--- src/rtl/cpu4_ifu_pkg.sv ---
// Shared constants and PC helpers for the cpu4 instruction fetch unit.
package cpu4_ifu_pkg;

  localparam int          XLEN         = 32;
  localparam logic [31:0] RESET_PC_DEF = 32'h0000_0000;

  typedef logic [XLEN-1:0] word_t;

  // Sequential word step; 32'hFFFF_FFFC rolls over to 0 naturally.
  function automatic word_t pc_inc(input word_t pc);
    return pc + 32'd4;
  endfunction

  function automatic word_t pc_align(input word_t pc);
    return pc & ~32'd3;
  endfunction

endpackage

--- src/rtl/cpu4_ifu_fifo.sv ---
// Prefetch buffer: DEPTH x 32 synchronous FIFO with flush and occupancy count.
module cpu4_ifu_fifo
  import cpu4_ifu_pkg::*;
#(
  parameter int DEPTH = 2
) (
  input  logic                       clk,
  input  logic                       rst_n,
  input  logic                       push_i,
  input  logic                       pop_i,
  input  logic                       flush_i,
  input  word_t                      data_i,
  output word_t                      data_o,
  output logic [$clog2(DEPTH):0]     count_o
);

  localparam int AW = $clog2(DEPTH);
  localparam int CW = AW + 1;

  word_t          mem_q [DEPTH];
  logic [AW-1:0]  wr_ptr_q, rd_ptr_q;
  logic [CW-1:0]  count_q;

  // Storage is reset so the head word reads as zero out of reset.
  always_ff @(posedge clk or negedge rst_n) begin
    if (!rst_n) begin
      for (int i = 0; i < DEPTH; i++) mem_q[i] <= '0;
      wr_ptr_q <= '0;
      rd_ptr_q <= '0;
      count_q  <= '0;
    end else if (flush_i) begin
      wr_ptr_q <= '0;
      rd_ptr_q <= '0;
      count_q  <= '0;
    end else begin
      if (push_i) begin
        mem_q[wr_ptr_q] <= data_i;
        wr_ptr_q        <= wr_ptr_q + AW'(1);
      end
      if (pop_i) rd_ptr_q <= rd_ptr_q + AW'(1);
      count_q <= count_q + CW'(push_i) - CW'(pop_i);
    end
  end

  assign data_o  = mem_q[rd_ptr_q];
  assign count_o = count_q;

endmodule

--- src/rtl/cpu4_ifu.sv ---
// cpu4 instruction fetch: sequential word requests, in-order responses into a
// prefetch FIFO, redirect flushes the buffer and drops stale in-flight words.
module cpu4_ifu
  import cpu4_ifu_pkg::*;
#(
  parameter int          DEPTH    = 2,
  parameter logic [31:0] RESET_PC = RESET_PC_DEF
) (
  input  logic        clk,
  input  logic        reset,
  input  logic        redirect,
  input  logic [31:0] redirect_pc,
  output logic        imem_req_valid,
  input  logic        imem_req_ready,
  output logic [31:0] imem_req_addr,
  input  logic        imem_rsp_valid,
  input  logic [31:0] imem_rsp_data,
  output logic        instr_valid,
  input  logic        instr_ready,
  output logic [31:0] instr,
  output logic [31:0] instr_pc
);

  localparam int CW = $clog2(DEPTH) + 1;

  word_t          fetch_pc_q, fetch_pc_d;
  word_t          head_pc_q, head_pc_d;
  logic [CW-1:0]  out_cnt_q, out_cnt_d;
  logic [CW-1:0]  drop_cnt_q, drop_cnt_d;
  logic [CW-1:0]  fifo_count;
  logic [CW:0]    occupancy;
  logic           req_fire, rsp_fire, deq, push, pop;

  assign deq       = instr_valid & instr_ready;
  assign req_fire  = imem_req_valid & imem_req_ready;
  assign rsp_fire  = imem_rsp_valid;

  // Reserve a FIFO slot for every outstanding request, so responses never stall.
  assign occupancy      = {1'b0, out_cnt_q} + {1'b0, fifo_count} - (CW+1)'(deq);
  assign imem_req_valid = reset & (occupancy < (CW+1)'(DEPTH));
  assign imem_req_addr  = fetch_pc_q;

  assign push = rsp_fire & (drop_cnt_q == '0) & ~redirect;
  assign pop  = deq & ~redirect;

  always_comb begin
    fetch_pc_d = fetch_pc_q;
    head_pc_d  = head_pc_q;
    drop_cnt_d = drop_cnt_q;
    out_cnt_d  = out_cnt_q + CW'(req_fire) - CW'(rsp_fire);
    if (redirect) begin
      fetch_pc_d = pc_align(redirect_pc);
      head_pc_d  = pc_align(redirect_pc);
      drop_cnt_d = out_cnt_d;
    end else begin
      if (req_fire) fetch_pc_d = pc_inc(fetch_pc_q);
      if (deq)      head_pc_d  = pc_inc(head_pc_q);
      if (rsp_fire && drop_cnt_q != '0) drop_cnt_d = drop_cnt_q - CW'(1);
    end
  end

  always_ff @(posedge clk or negedge reset) begin
    if (!reset) begin
      fetch_pc_q <= RESET_PC;
      head_pc_q  <= RESET_PC;
      out_cnt_q  <= '0;
      drop_cnt_q <= '0;
    end else begin
      fetch_pc_q <= fetch_pc_d;
      head_pc_q  <= head_pc_d;
      out_cnt_q  <= out_cnt_d;
      drop_cnt_q <= drop_cnt_d;
    end
  end

  cpu4_ifu_fifo #(.DEPTH(DEPTH)) u_fifo (
    .clk     (clk),
    .rst_n   (reset),
    .push_i  (push),
    .pop_i   (pop),
    .flush_i (redirect),
    .data_i  (imem_rsp_data),
    .data_o  (instr),
    .count_o (fifo_count)
  );

  assign instr_valid = (fifo_count != '0);
  assign instr_pc    = head_pc_q;

endmodule
--- config.mk ---
export PLATFORM = asap7
export DESIGN_NAME = cpu4_ifu
export DESIGN_NICKNAME = d
export VERILOG_FILES = /design/src/rtl/cpu4_ifu_pkg.sv /design/src/rtl/cpu4_ifu_fifo.sv /design/src/rtl/cpu4_ifu.sv
export SDC_FILE = /design/constraint.sdc
export NUM_CORES = 1
export LEC_CHECK = 0
export BUFFER_PORTS_ARGS = -buffer_cell BUFx3_ASAP7_75t_R
export CAP_MARGIN = 20
export CORE_MARGIN = 1
export CORE_UTILIZATION = 57
export CORNER = BC
export DETAILED_ROUTE_END_ITERATION = 8
export GPL_TIMING_DRIVEN = 1
export PLACE_DENSITY = 0.83
export SLEW_MARGIN = 5
export SYNTH_ARGS = -nofsm -noshare
export SYNTH_HDL_FRONTEND = slang
export SYNTH_HIERARCHICAL = 1
export SYNTH_MINIMUM_KEEP_SIZE = 0
export SYNTH_SLANG_ARGS = --single-unit
--- constraint.sdc ---
# times in ps, capacitances in fF
create_clock -name clk -period 280 [get_ports clk]
set_input_delay 28 -clock clk [delete_from_list [all_inputs] [get_ports clk]]
set_output_delay 28 -clock clk [all_outputs]
set_load 2 [all_outputs]
## Word level (Yosys, flattened, before mapping)

Index checks and enable logic that the tools add are counted.

- Add/subtract/negate cells: 11
- Magnitude comparators: 4
- Mux-type cells: 17
- Bitwise gates (word level): 9
- Reductions and logical operators: 11

Operators with widths:

| operator | count |
|---|---|
| $mux W32 | 8 |
| $add A32 B3 Y32 const B | 2 |
| $bwmux W64 | 1 |
| $demux W32 S1 | 1 |
| $reduce_bool A2 Y1 | 7 |
| $and A1 B1 Y1 | 6 |
| $mux W2 | 3 |
| $add A2 B1 Y2 | 2 |
| $ge A2 B2 Y1 const B | 2 |
| $mux W1 | 4 |
| $not A1 Y2 | 2 |
| $sub A2 B1 Y2 | 2 |
| $add A2 B2 Y3 | 1 |
| $lt A3 B2 Y1 const B | 1 |
| $sub A3 B1 Y3 | 1 |
| $add A1 B1 Y1 const B | 2 |
| $logic_and A1 B1 Y1 | 2 |
| $logic_not A2 Y1 | 1 |
| $lt A2 B1 Y1 const B | 1 |
| $reduce_and A2 Y1 | 1 |
| $sub A2 B1 Y2 const B | 1 |
| $not A1 Y1 | 1 |

- Flip-flop bits (word level): 136
- Input port bits: 70
- Output and inout port bits: 98
- Word-level logic and storage cells: 61

## Depth between registers and ports, before layout

Gate-level depths: netlist (run 1).

- Depth in word-level cells: 9
- Depth in mapped cells: 9
- Mapped depth without buffers: 7

## By module

The synthesis (run 1) kept the hierarchy.

By module, submodules not included:

| module | times used | cells each | area each (um^2) | sequential area each (um^2) |
|---|---|---|---|---|
| cpu4_ifu | 1 | 460 | 63.146 | 24.261 |
| cpu4_ifu_fifo | 1 | 336 | 50.476 | 25.777 |

## Worst setup path before layout (run 1)

Ideal clock, no wire load.

- Path kind: reg2reg
- Start: register fetch_pc_q[2], in the netlist imem_req_addr[2]
- End: register fetch_pc_q[31], in the netlist imem_req_addr[31]
- Library setup time: 14.8 ps
- Data arrival time: 217.0 ps
- Data required time: 265.2 ps
- Setup slack: 48.1 ps
- Cell stages (with the launch flop): 9
- Path buffers: 3
- Clock period less this slack: 231.9 ps
- Cell sequence: DFFASRHQNx1 > OR4x1 > BUFx3 > OR4x1 > BUFx3 > BUFx3 > NOR3x1 > AND5x1 > AO221x2

- Longest elaborated chain between the ends: 3

RTL lines:

| item | RTL line | source |
|---|---|---|
| start, declared | cpu4_ifu.sv:26 | `word_t fetch_pc_q, fetch_pc_d;` |
| start signal, assigned | cpu4_ifu.sv:69 | `fetch_pc_q <= fetch_pc_d;` |
| $add A32 B3 Y32 | cpu4_ifu_pkg.sv:11 | `return pc + 32'd4;` |
| $mux W32 | cpu4_ifu.sv:56 | `if (req_fire) fetch_pc_d = pc_inc(fetch_pc_q);` |
| $mux W32 | cpu4_ifu.sv:51 | `if (redirect) begin` |

Every way passes these cells. The select of a mux whose other input is x is not followed.
A chain may end at the register's enable or synchronous reset.

## Final worst setup path (run 1)

- Start: register fetch_pc_q[9], in the netlist imem_req_addr[9]
- End: register fetch_pc_q[31], in the netlist imem_req_addr[31]

The elaborated chain is that of the path after synthesis.

==> results of run 1 <==
logic make-up after synthesis:
family / Yosys count
buf+inv: 163
other cells: 3
flops: 132
simple gates: 273
compound gates: 191
xor+xnor: 34
cells in the final DEF (no fill, tap or decap), drive strengths merged, types with 2 or more instances in the layout:
cell type  Yosys  layout
AND4           9       9
AND3          10      10
OAI21         14      14
NAND2         39      39
NOR3           2       2
DFFASRHQN    132     132
TIEHI          2     132
CKINVDC        0       2
OR5           10      10
AND5           9       9
AO31          17      17
XNOR2         34      34
BUF           53     325
NOR2          86      86
AO221         14      14
INV          110     120
OR4           28      28
TIELO          1       4
OR2           10      10
AND2          35      35
OA21          40      40
AO21         101     101
OR3           34      34
area by class of cell:
cell class,instances,area share (%)
Clock inverter,12,1.049
Inverter,110,3.295
Timing Repair Buffer,305,17.06
Tap cell,102,2.019
Sequential cell,132,33.96
Multi-Input combinational cell,498,35.89
Tie cell,136,4.038
Clock buffer,20,2.682
critical path, stage by stage (launching register included):
cell	delay, ps
DFFASRHQNx1	52
OR4x1	38
OR4x1	28
BUFx3	25
OR3x1	29
OR4x1	31
AO221x2	25
power by group through the flow:
stage               registers [mW]  logic, mW  clock network (mW)
floorplan                     1.18      0.943                   0
global placement              1.20       1.23                   0
detailed placement            1.21       1.25                   0
CTS                           1.19       1.29               0.750
global route                  1.21       1.34               0.771
finish                        1.19       1.29               0.744
per-stage QoR:
| stage | setup slack, ps | hold slack (ps) | power [mW] |
|---|---|---|---|
| 2_1_floorplan | 48.13 | 11.10 | 2.123 |
| 3_3_place_gp | 47.29 | 41.42 | 2.434 |
| 3_5_place_dp | 45.77 | 42.23 | 2.451 |
| 4_1_cts | 37.75 | 0.2221 | 3.230 |
| 5_1_grt | 29.37 | 0.04100 | 3.325 |
| 6_report | 39.29 | 3.390 | 3.226 |
routing by layer:
| metal | GRT usage, % | routed length (microns) |
|---|---|---|
| M7 | 0 | 0 |
| M5 | 3.611 | 95 |
| M6 | 0 | 0 |
| M4 | 3.180 | 253 |
| M2 | 25.47 | 820 |
| M3 | 23.48 | 1240 |
sequential cells by signal, indices dropped and copies added (netlist names):
| register | count |
|---|---|
| out_cnt_q | 2 |
| u_fifo/count_o | 2 |
| u_fifo/rd_ptr_q | 1 |
| u_fifo/mem_q | 64 |
| u_fifo/wr_ptr_q | 1 |
| instr_pc | 30 |
| drop_cnt_q | 2 |
| imem_req_addr | 30 |
worst paths after layout:
path,from,depth (start not counted),end
worst max register to register,imem_req_addr[9],6,imem_req_addr[31]
worst min register to register,u_fifo/mem_q[0],2,u_fifo/mem_q[0]
min in group asynchronous,reset,4,u_fifo/mem_q[42]
max in group asynchronous,reset,4,instr_pc[29]
worst max-delay path,imem_req_addr[9],6,imem_req_addr[31]
worst min-delay path,redirect_pc[12],4,imem_req_addr[12]
timing repair:
| item | in CTS | in global routing |
|---|---|---|
| endpoints found under the hold margin | 169 | 3 |
| endpoints found under the setup margin | 0 | 0 |
| hold buffers | 123 | 3 |
==> results.txt, run 1 <==
Dividing the final minimum period by the clock period gives 85.97%. The worst path needs 240.7 ps of the cycle, external delays included. The tools report the peak supply drop as 0.006509 V. The run gives 75.75 nW as the static leakage. By instance count, the leading cell after synthesis is DFFASRHQNx1.

Max-cap violations in this run came to 0. For this run, the detailed router's first-pass iteration total came to 4. After floorplanning, the core was sized to cover 193.3 sq um. The die covers 259.8 sq um. Relative to the synthesized area, the layout overhead comes to 29.67%. Routability congestion estimate from global placement: 0.5656.

The critical path is of the flop to flop type. The repair_antennas step left the layout with diodes totalling 0. For the final database, setup skew stands at 4.523 ps. Cells fill 76.21% of the core in the end.

The tools report the number of global-route vias before repair as 8,256. The via density per instance was 6.646. The XOR/XNOR share of the synthesized area is 4.812%, and the headroom to the max-slew limit is 43.48%. The clock drives 132 sinks. In this run the number of H-tree levels came out at 4.

TritonCTS built the clock tree. Of all flip-flops after synthesis, the portion carrying an async set or reset was 100.0%. The run finished with clean final reports. Remaining global-route overflow: 0. The tools report the fmax as 4154 MHz. In this run, the number of DRC markers left after iteration 0 of detailed routing was 327. The logs give 0 for the count of final max-slew check failures and 113.6 sq um for the area of the mapped netlist.

In this run, synthesis produced a sequential element count of 132. The remaining antenna violation count was 0; the net load switching power was 1.063 mW. The run gives 132.6 sq um as the cell area reported after detailed placement.

Setup violations remaining at the end of the flow were counted as 0. For the data required time of the worst path, the log shows 335 ps. Global routing used 11.38% of the available tracks. The run gives 38 as the number of distinct library cells after synthesis. The filler cells instantiated in the layout total 927. The wire length per cell was 1.832 microns.

In the routed design, unresolved DRC markers number 0. In this run the count of I/O pins placed on the die edge is 168. The later pin in the worst-skew pair is clocked with a latency of 62 ps. The post-CTS resize count is 0, and the share of total power in combinational logic is 39.9%.

After detailed routing, the total wire length is 2409 microns. The largest family of logic cells by synthesized area was simple AND/OR/NAND/NOR gates. By area the synthesized netlist is led by DFFASRHQNx1 (44%), NOR2x1 (6.6%), AO21x2 (5.0%). Cells with a size suffix above 1 make up 44.19% of the layout.

The tools report the data arrival time of the critical path as 296 ps. Buffers inserted during clock tree synthesis total 17. The synthesized-area fraction occupied by and/or/nand/nor cells is 22.21%. After synthesis, the most frequently instantiated cells are DFFASRHQNx1 (132), INVx1 (109), NOR2x1 (86), AO21x2 (56), AO21x1 (45). After clock tree synthesis, the clock-pin slew on the worst setup and hold paths is 11 ps. The top fanout value on the critical path came out at 19. The tools report the kind of capture point of the worst setup path as a flop. In the final timing run, aggregate negative setup slack is 0 ps. The run gives 1630 microns as the placed wire-length estimate after detailed placement.

In the synthesized netlist the dominant register cell turns out to be DFFASRHQNx1. The run gives 58.77% as the initial cell density of the core. Share of the synthesized area in the top cell type: 44.04%.

Final hold violation count: 0. The run gives 0 as the post-CTS repair timing setup buffer count. Cell area power density: 21,900 nW/um^2. The logs give 39 ps for the slack of the worst reg-to-reg path and 44.04% for the sequential cell area fraction in the yosys report. At the pin with the least slew margin, the transition time is 180.9 ps.

The worst-case clock buffer depth is 2. For the number of cells in the design after placement, the log shows 1,157. In this run the worst hold path is classified as input pin to flop.

The run gives 23.1% as the clock network power share. The floorplan has 51 rows. The floorplan step set the die height to 16.12 microns.

The post-synthesis area per instance was 0.1427 sq um; the total number of yosys warnings was 33. Entering global routing, the biggest net connects 100 pins. The part of the total power dissipated in sequential elements came out at 37.0%.

After Yosys synthesis, full adders, half adders and majority gates account for 0% of the synthesized area. The tools report the register cell area after layout as 50.04 sq um. The routed layout has 8,739 vias. After routing the design area is 147.3 sq um. The library cell with the largest summed area after synthesis is DFFASRHQNx1. The finished layout holds 1,315 standard cells, fillers aside. The internal power of the cells totals 2.163 mW. The worst setup path is launched from a flop.

Width of the die: 16.12 microns. Setup repair after global routing left no endpoint under its margin. Net switching is 32.94% of the power. The quantity of I/O buffers inserted on ports works out to 161.

The first global-routing pass estimated 3923 microns of wire. Counting every instance in the synthesized netlist gives 796. Summing all multi-input logic gate instances after layout gives 52.88 sq um. The clock root buffer is BUFx4. In the final design database the tool counted 1,270 nets. The area fraction in compound gates after synthesis came out at 19.52%.
Power figures use the tool's default switching activity.
==> inputs of run 2 (changes only) <==
==> constraint.sdc (replaced) <==
# times in ps, capacitances in fF
create_clock -name clk -period 280 [get_ports clk]
set_input_delay 56 -clock clk [delete_from_list [all_inputs] [get_ports clk]]
set_output_delay 56 -clock clk [all_outputs]
set_load 2 [all_outputs]
==> run 2 against run 1 <==
Net effect: cell count is 9.6% lower; wire length is 7.8% lower; sequential power hardly changed; first-iteration DRC count is 30% lower; combinational power is 4% lower; design area is 6.4% lower; count of clock-buffer cells in the layout is 2 higher.
==> results.txt, run 2 (synthesis results as in run 1) <==
The detailed-route via count is 8,007 (-8.4%). Setup repair after global routing left no endpoint under its margin. The register cell area after layout came out at 50.04 sq um (unchanged). The data arrival time of the critical path is 213 ps (-83 ps). The starting DRC count in detailed routing is 229 (-30%). The gate family responsible for the most delay along the worst path was buffers and inverters. Number of buffers created by CTS: 17 (unchanged). The vertical extent of the die works out to 16.12 microns (unchanged). The tools report the number of optimization iterations in the first detailed-route pass as 4 (unchanged). Maximum cell stage delay along the critical path: 42 ps (-10 ps). The routability congestion estimate from global placement was 0.5600 (-0.99%). For the pin count of the biggest net entering global routing, the log shows 76 (-24%). The tools report the number of global-route vias before repair as 7,536 (-8.7%). For the combined area of the multi-input logic cells, the log shows 52.88 sq um (unchanged). The via density per instance is 6.734 (+1.3%), and the static leakage is 70.43 nW (-7.0%). The worst setup path is captured at a primary output. The ratio of cells with drive above 1 in the final layout is 37.72% (-6.5 points), and the part of the total power dissipated in sequential elements is 37.5% (+0.5 points).

The final cell utilization of the core was 71.30% (-4.9 points); the number of max-cap violations was 0 (unchanged). Number of logic stages on the critical path including buffering: 6 (unchanged). The logs give 58.77% (unchanged) for the initial cell density of the core and 0 (unchanged) for the count of endpoints failing setup in the final report. Headroom to the max-slew limit: 36.40% (-7.1 points). The final hold violation count was 0 (unchanged); the global-route wire length before repair was 3574 microns (-8.9%). The clock-pin slew of the registers on the worst-case setup and hold paths was 11 ps (about the same); the synthesis-to-layout area growth was 21.33%. The switching power share of the total works out to 32.23% (-0.71 points). The run gives 787 microns (-4.0%) as the M2 wire length.

The top fanout value on the critical path works out to 5 (-14). The logs give 259.8 sq um (unchanged) for the full die area and 51 (unchanged) for the number of standard-cell rows in the floorplan. The insertion delay to the later sink of the worst-skew pair came out at 62 ps (about the same).

The post-layout minimum cycle time is 268.5 ps (+27.79 ps). The tightest min-delay check is of the input pin to async pin type. The worst register-to-register path begins at imem_req_addr[9]. CTS placed an instance of BUFx4 at the clock tree root.

The data required time of the worst path is 224 ps (-111 ps), and the transition at the pin with the smallest max-transition slack is 203.5 ps (+22.65 ps). TritonCTS built the clock tree. For the clock network power share, the log shows 23.6% (+0.5 points).

The logs give 1,044 (+13%) for the number of fill cells in the layout and 0 (unchanged) for the post-CTS resize count. For the global-route usage over all layers, the log shows 10.37% (-1.0 points). The critical path buffer and inverter count works out to 3 (+2).

The placed wire-length estimate after detailed placement is 1618 microns (-0.72%). The library cell used most frequently in the layout, excluding fill and tap cells, is BUFx3. The cell area power density is 23,110 nW/um^2 (+5.5%), and the sum of M3 wire segment lengths after detailed routing is 1111 microns (-10%).

The core area was 193.3 sq um (unchanged); the number of sinks on the clock net was 132 (unchanged). The share of total power in combinational logic is 38.9% (-1.0 points), and the remaining antenna violation count is 0 (unchanged). The number of I/O pins is 168 (unchanged), and the final worst-path cycle share is 95.89% (+9.9 points). The final worst clock skew was 4.130 ps (-0.3930 ps). The run gives 1.027 mW (-3.4%) as the net load switching power.

The type of element launching the critical path was a flop. For the wire length reported by the detailed router, the log shows 2221 microns (-7.8%). For the remaining global-route overflow, the log shows 0 (unchanged). The slack of the worst reg-to-reg path was 38 ps (about the same).

Internal portion of total power: 2.159 mW (-0.20%). The top cell types in the final layout, fill and taps aside, are BUFx3 (175), DFFASRHQNx1 (132), TIEHIx1 (132), INVx1 (108), NOR2x1 (86). The register with the most flip-flops was u_fifo/mem_q.

The critical path launch point was u_fifo/count_o[0]. Number of H-tree branching levels: 4 (unchanged). The run finished with clean final reports. The quantity of I/O buffers inserted on ports came out at 161 (unchanged).

Walking the worst path, the cells encountered are INVx1, INVx1, AO21x1, AO21x1, AND3x1, BUFx3. The fmax came out at 3724 MHz (-10%). The net count reported at finish was 1,145 (-9.8%). Count of hold-fix buffers inserted at cts: 0 (-100%).

The type of the worst setup path was flop to primary output. The sum of negative setup slack came out at 0 ps (unchanged). The tools report the terminus of the critical flop-to-flop path as imem_req_addr[31]. The wire length per cell came out at 1.868 microns (+2.0%). The width of the die was 16.12 microns (unchanged). For the number of remaining DRC errors, the log shows 0 (unchanged). The peak supply drop was 0.007798 V (+20%). For the worst-case clock buffer depth, the log shows 2 (unchanged).

For the M4 wire length, the log shows 237 microns (-6.3%). The run gives 0 (unchanged) as the antenna cell count. The count of final max-slew check failures was 0 (unchanged). On the critical path, the stage with the largest delay is an instance of DFFASRHQNx1.

The post-CTS repair timing setup buffer count is 0 (unchanged). Count of cells along the worst register-to-register path: 6 (unchanged). The number of flip-flops in the largest register was 64 (unchanged); the overall power was 3.186 mW (-1.2%).
==> run 2: worst max-delay path by stage <==
stage                              to
detailed placement   u_fifo/mem_q[47]
global route           imem_req_valid
CTS                    imem_req_valid
finish                 imem_req_valid
floorplan           imem_req_addr[31]
global placement     u_fifo/mem_q[44]
==> run 2: routing by layer <==
| metal | track usage (%) | vias up | share of wire [%] |
|---|---|---|---|
| M1 | - | 3070 | - |
| M2 | 23.58 | 4336 | 35 |
| M3 | 20.77 | 509 | 50 |
| M4 | 3.480 | 92 | 11 |
| M5 | 3.097 | 0 | 3.8 |
| M6 | 0 | 0 | 0 |
| M7 | 0 | - | 0 |
==> run 2: final cells by class <==
| type | instances | share of cell area (%) |
|---|---|---|
| Multi-Input combinational cell | 498 | 38.36 |
| Sequential cell | 132 | 36.30 |
| Timing Repair Buffer | 180 | 11.63 |
| Tie cell | 136 | 4.315 |
| Inverter | 110 | 3.522 |
| Clock buffer | 22 | 3.131 |
| Tap cell | 102 | 2.158 |
| Clock inverter | 9 | 0.5817 |
==> run 2: per-stage QoR <==
stage	instances	hold WS, ps	setup slack (ps)	instance area (sq um)
2_1_floorplan	929	39.10	48.13	119.4
3_3_place_gp	1158	49.41	39.95	132.7
3_5_place_dp	1158	50.06	38.18	132.7
4_1_cts	1189	4.411	10.63	137.9
5_1_grt	1189	3.652	1.376	137.9
6_report	1189	5.983	11.50	137.9
==> run 2: power by group through the flow <==
stage / Combinational [mW] / Clock (mW) / Sequential [mW]
6_report: 1.24 / 0.751 / 1.19
5_1_grt: 1.30 / 0.777 / 1.21
3_5_place_dp: 1.24 / 0 / 1.21
4_1_cts: 1.25 / 0.757 / 1.19
2_1_floorplan: 0.943 / 0 / 1.18
3_3_place_gp: 1.23 / 0 / 1.21
==> inputs of run 3 (changes only) <==
--- a/config.mk
+++ b/config.mk
@@ -12,7 +12,9 @@
 export CORNER = BC
 export DETAILED_ROUTE_END_ITERATION = 8
 export GPL_TIMING_DRIVEN = 1
+export HOLD_SLACK_MARGIN = 15.0
 export PLACE_DENSITY = 0.83
+export RECOVER_POWER = 25
 export SLEW_MARGIN = 5
 export SYNTH_ARGS = -nofsm -noshare
 export SYNTH_HDL_FRONTEND = slang
==> run 3 against run 2 <==
Net effect: clock skew is 0.25 ps lower; core utilization rose by 2.1 points; combinational power about the same; non-clock buffer count grew 58; hold slack better by 13 ps; largest cell class unchanged; first-iteration DRC count increased by 7.4%; power grew 0.64%; fmax barely moved; die area stayed put; clock power hardly changed; critical path type unchanged; wire length is 3.6% higher.
==> results.txt, run 3 (synthesis results as in run 1) <==
The run gives 3.881 ps (-0.2493 ps) as the final worst clock skew. The remaining antenna violation count is 0 (unchanged). Number of buffers created by CTS: 17 (unchanged).

Fmax: 3722 MHz (about the same). The post-layout minimum cycle time was 268.7 ps (+0.1638 ps); the maximum cell stage delay along the critical path was 42 ps (about the same). The run gives 2300 microns (+3.6%) as the wire length reported by the detailed router.

The clock root buffer was BUFx4. The number of global-route vias before repair was 7,828 (+3.9%); the clock-pin slew of the registers on the worst-case setup and hold paths was 11 ps (about the same). The quantity of I/O buffers inserted on ports was 161 (unchanged); the wire length per cell was 1.844 microns (-1.3%). The detailed-route via count was 8,228 (+2.8%). The width of the die is 16.12 microns (unchanged). u_fifo/mem_q holds more flip-flops than any other register. For the number of standard-cell rows in the floorplan, the log shows 51 (unchanged). The antenna cell count was 0 (unchanged); the number of flip-flops in the largest register was 64 (unchanged). The ratio of cells with drive above 1 in the final layout is 40.87% (+3.2 points), and the synthesis-to-layout area growth is 24.96%. The starting DRC count in detailed routing is 246 (+7.4%), and the number of sinks on the clock net is 132 (unchanged).

The run gives 2.008% (-34 points) as the headroom to the max-slew limit. The gate family responsible for the most delay along the worst path is buffers and inverters. Setup repair after global routing left no endpoint under its margin.

The number of cells in the design after placement was 1,158 (unchanged); the data arrival time of the critical path was 213 ps (about the same). The number of remaining DRC errors is 0 (unchanged), and the pin count of the biggest net entering global routing is 76 (unchanged). The run gives 0 (unchanged) as the remaining global-route overflow.

The non-filler instance count after layout is 1,247 (+4.9%). The run gives 3732 microns (+4.4%) as the global-route wire length before repair. The flow ran to the end, and the final reports show no timing, DRC or antenna violations. The worst-path cell with the longest stage delay was DFFASRHQNx1.

The tools report the register cell area after layout as 50.04 sq um (unchanged). Type of element launching the critical path: a flop. The combined area of the multi-input logic cells was 52.88 sq um (unchanged); the count of final max-slew check failures was 0 (unchanged). The core area is 193.3 sq um (unchanged).

The via density per instance is 6.598 (-2.0%), and the number of I/O pins is 168 (unchanged). The tools report the data required time of the worst path as 224 ps (about the same). The cell area power density came out at 22,580 nW/um^2 (-2.3%). The logs give 0 (unchanged) for the final hold violation count and 61 ps (about the same) for the insertion delay to the later sink of the worst-skew pair. The type of the worst setup path is flop to primary output. Count of endpoints failing setup in the final report: 0 (unchanged).

Sum of negative setup slack: 0 ps (unchanged). The placed wire-length estimate after detailed placement was 1618 microns (unchanged); the number of optimization iterations in the first detailed-route pass was 4 (unchanged). Most common cell after layout, fill and taps aside: BUFx3. The top fanout value on the critical path was 5 (unchanged).

The worst-case clock buffer depth is 2 (unchanged), and the global-route usage over all layers is 10.82% (+0.45 points). For the static leakage, the log shows 72.83 nW (+3.4%). For the routability congestion estimate from global placement, the log shows 0.5600 (unchanged).

The initial cell density of the core came out at 58.77% (unchanged). The net count reported at finish came out at 1,203 (+5.1%). The transition at the pin with the smallest max-transition slack works out to 313.6 ps (+110.1 ps). The critical path buffer and inverter count works out to 3 (unchanged). The number of max-cap violations is 0 (unchanged). For the peak supply drop, the log shows 0.007236 V (-7.2%). The path class of the tightest hold or removal check is input pin to flop. TritonCTS built the clock tree. In the layout the commonest cells are BUFx3 (173), DFFASRHQNx1 (132), TIEHIx1 (132), INVx1 (108), NOR2x1 (86). For the full die area, the log shows 259.8 sq um (unchanged). The tools report the kind of capture point of the worst setup path as a primary output. The tools report the number of fill cells in the layout as 988 (-5.4%). The critical path goes through INVx1, INVx1, AO21x1, AO21x1, AND3x1, BUFx3. The final worst-path cycle share works out to 95.95% (about the same). The overall power was 3.206 mW (+0.64%). The number of H-tree branching levels was 4 (unchanged).

The vertical extent of the die is 16.12 microns (unchanged).
-- run 3: cell types whose count changed in the layout (fill, tap and decap cells not counted), sizes merged --
cell / delta
BUF: +58
-- run 3: worst paths after layout --
path                            slack (ps)                 to  cells past startpoint               from
min in group asynchronous               54        instr_pc[3]                      3              reset
worst min-delay path                    19  imem_req_addr[12]                      3    redirect_pc[12]
max in group asynchronous              137   u_fifo/mem_q[62]                      3              reset
worst max-delay path                    11     imem_req_valid                      6  u_fifo/count_o[0]
worst max register to register          38  imem_req_addr[31]                      6   imem_req_addr[9]
worst min register to register          50    u_fifo/mem_q[0]                      2    u_fifo/mem_q[0]
-- run 3: through the flow --
stage	instance area, sq um	utilization, %	hold slack [ps]	setup slack (ps)
2_1_floorplan	119.4	-	39.10	48.13
3_3_place_gp	132.7	68.66	49.41	39.95
3_5_place_dp	132.7	68.66	50.06	38.18
4_1_cts	141.9	73.38	15.80	10.63
5_1_grt	142.0	73.44	15.80	1.118
6_report	142.0	73.44	18.65	11.34
-- run 3: routing by layer --
metal | vias up | wire (microns) | GRT usage, %
M1 | 3186 | - | -
M2 | 4443 | 814 | 24.28
M3 | 503 | 1168 | 22.10
M4 | 94 | 228 | 3.450
M5 | 2 | 88 | 3.175
M6 | 0 | 0 | 0
M7 | - | 0 | 0
-- run 3: power breakdown --
group / total [mW] / internal (mW) / leakage (nW) / switching, mW
sequential: 1.20 / 0.986 / 15.7 / 0.211
clock: 0.751 / 0.448 / 4.69 / 0.303
combinational: 1.26 / 0.739 / 52.5 / 0.519
total: 3.21 / 2.17 / 72.8 / 1.03
-- run 3: final cells by class --
| type | instances | area share, % |
|---|---|---|
| clock buffers | 22 | 3.040 |
| well taps | 102 | 2.095 |
| repair buffers | 238 | 14.20 |
| tie cells | 136 | 4.190 |
| clock inverters | 9 | 0.5648 |
| inverters | 110 | 3.420 |
| flip-flops and latches | 132 | 35.24 |
| multi-input cells | 498 | 37.25 |
-- run 3: repair_timing --
action | CTS | global route
hold buffers | 55 | 3
endpoints found under the hold margin | 89 | 13
setup buffers | 0 | 0
resized for setup | 0 | 0
-- run 3: tightest hold or removal path, cell delays in order --
cell and delay, ps:
BUFx3 9, AND2x2 15, AO31x2 10
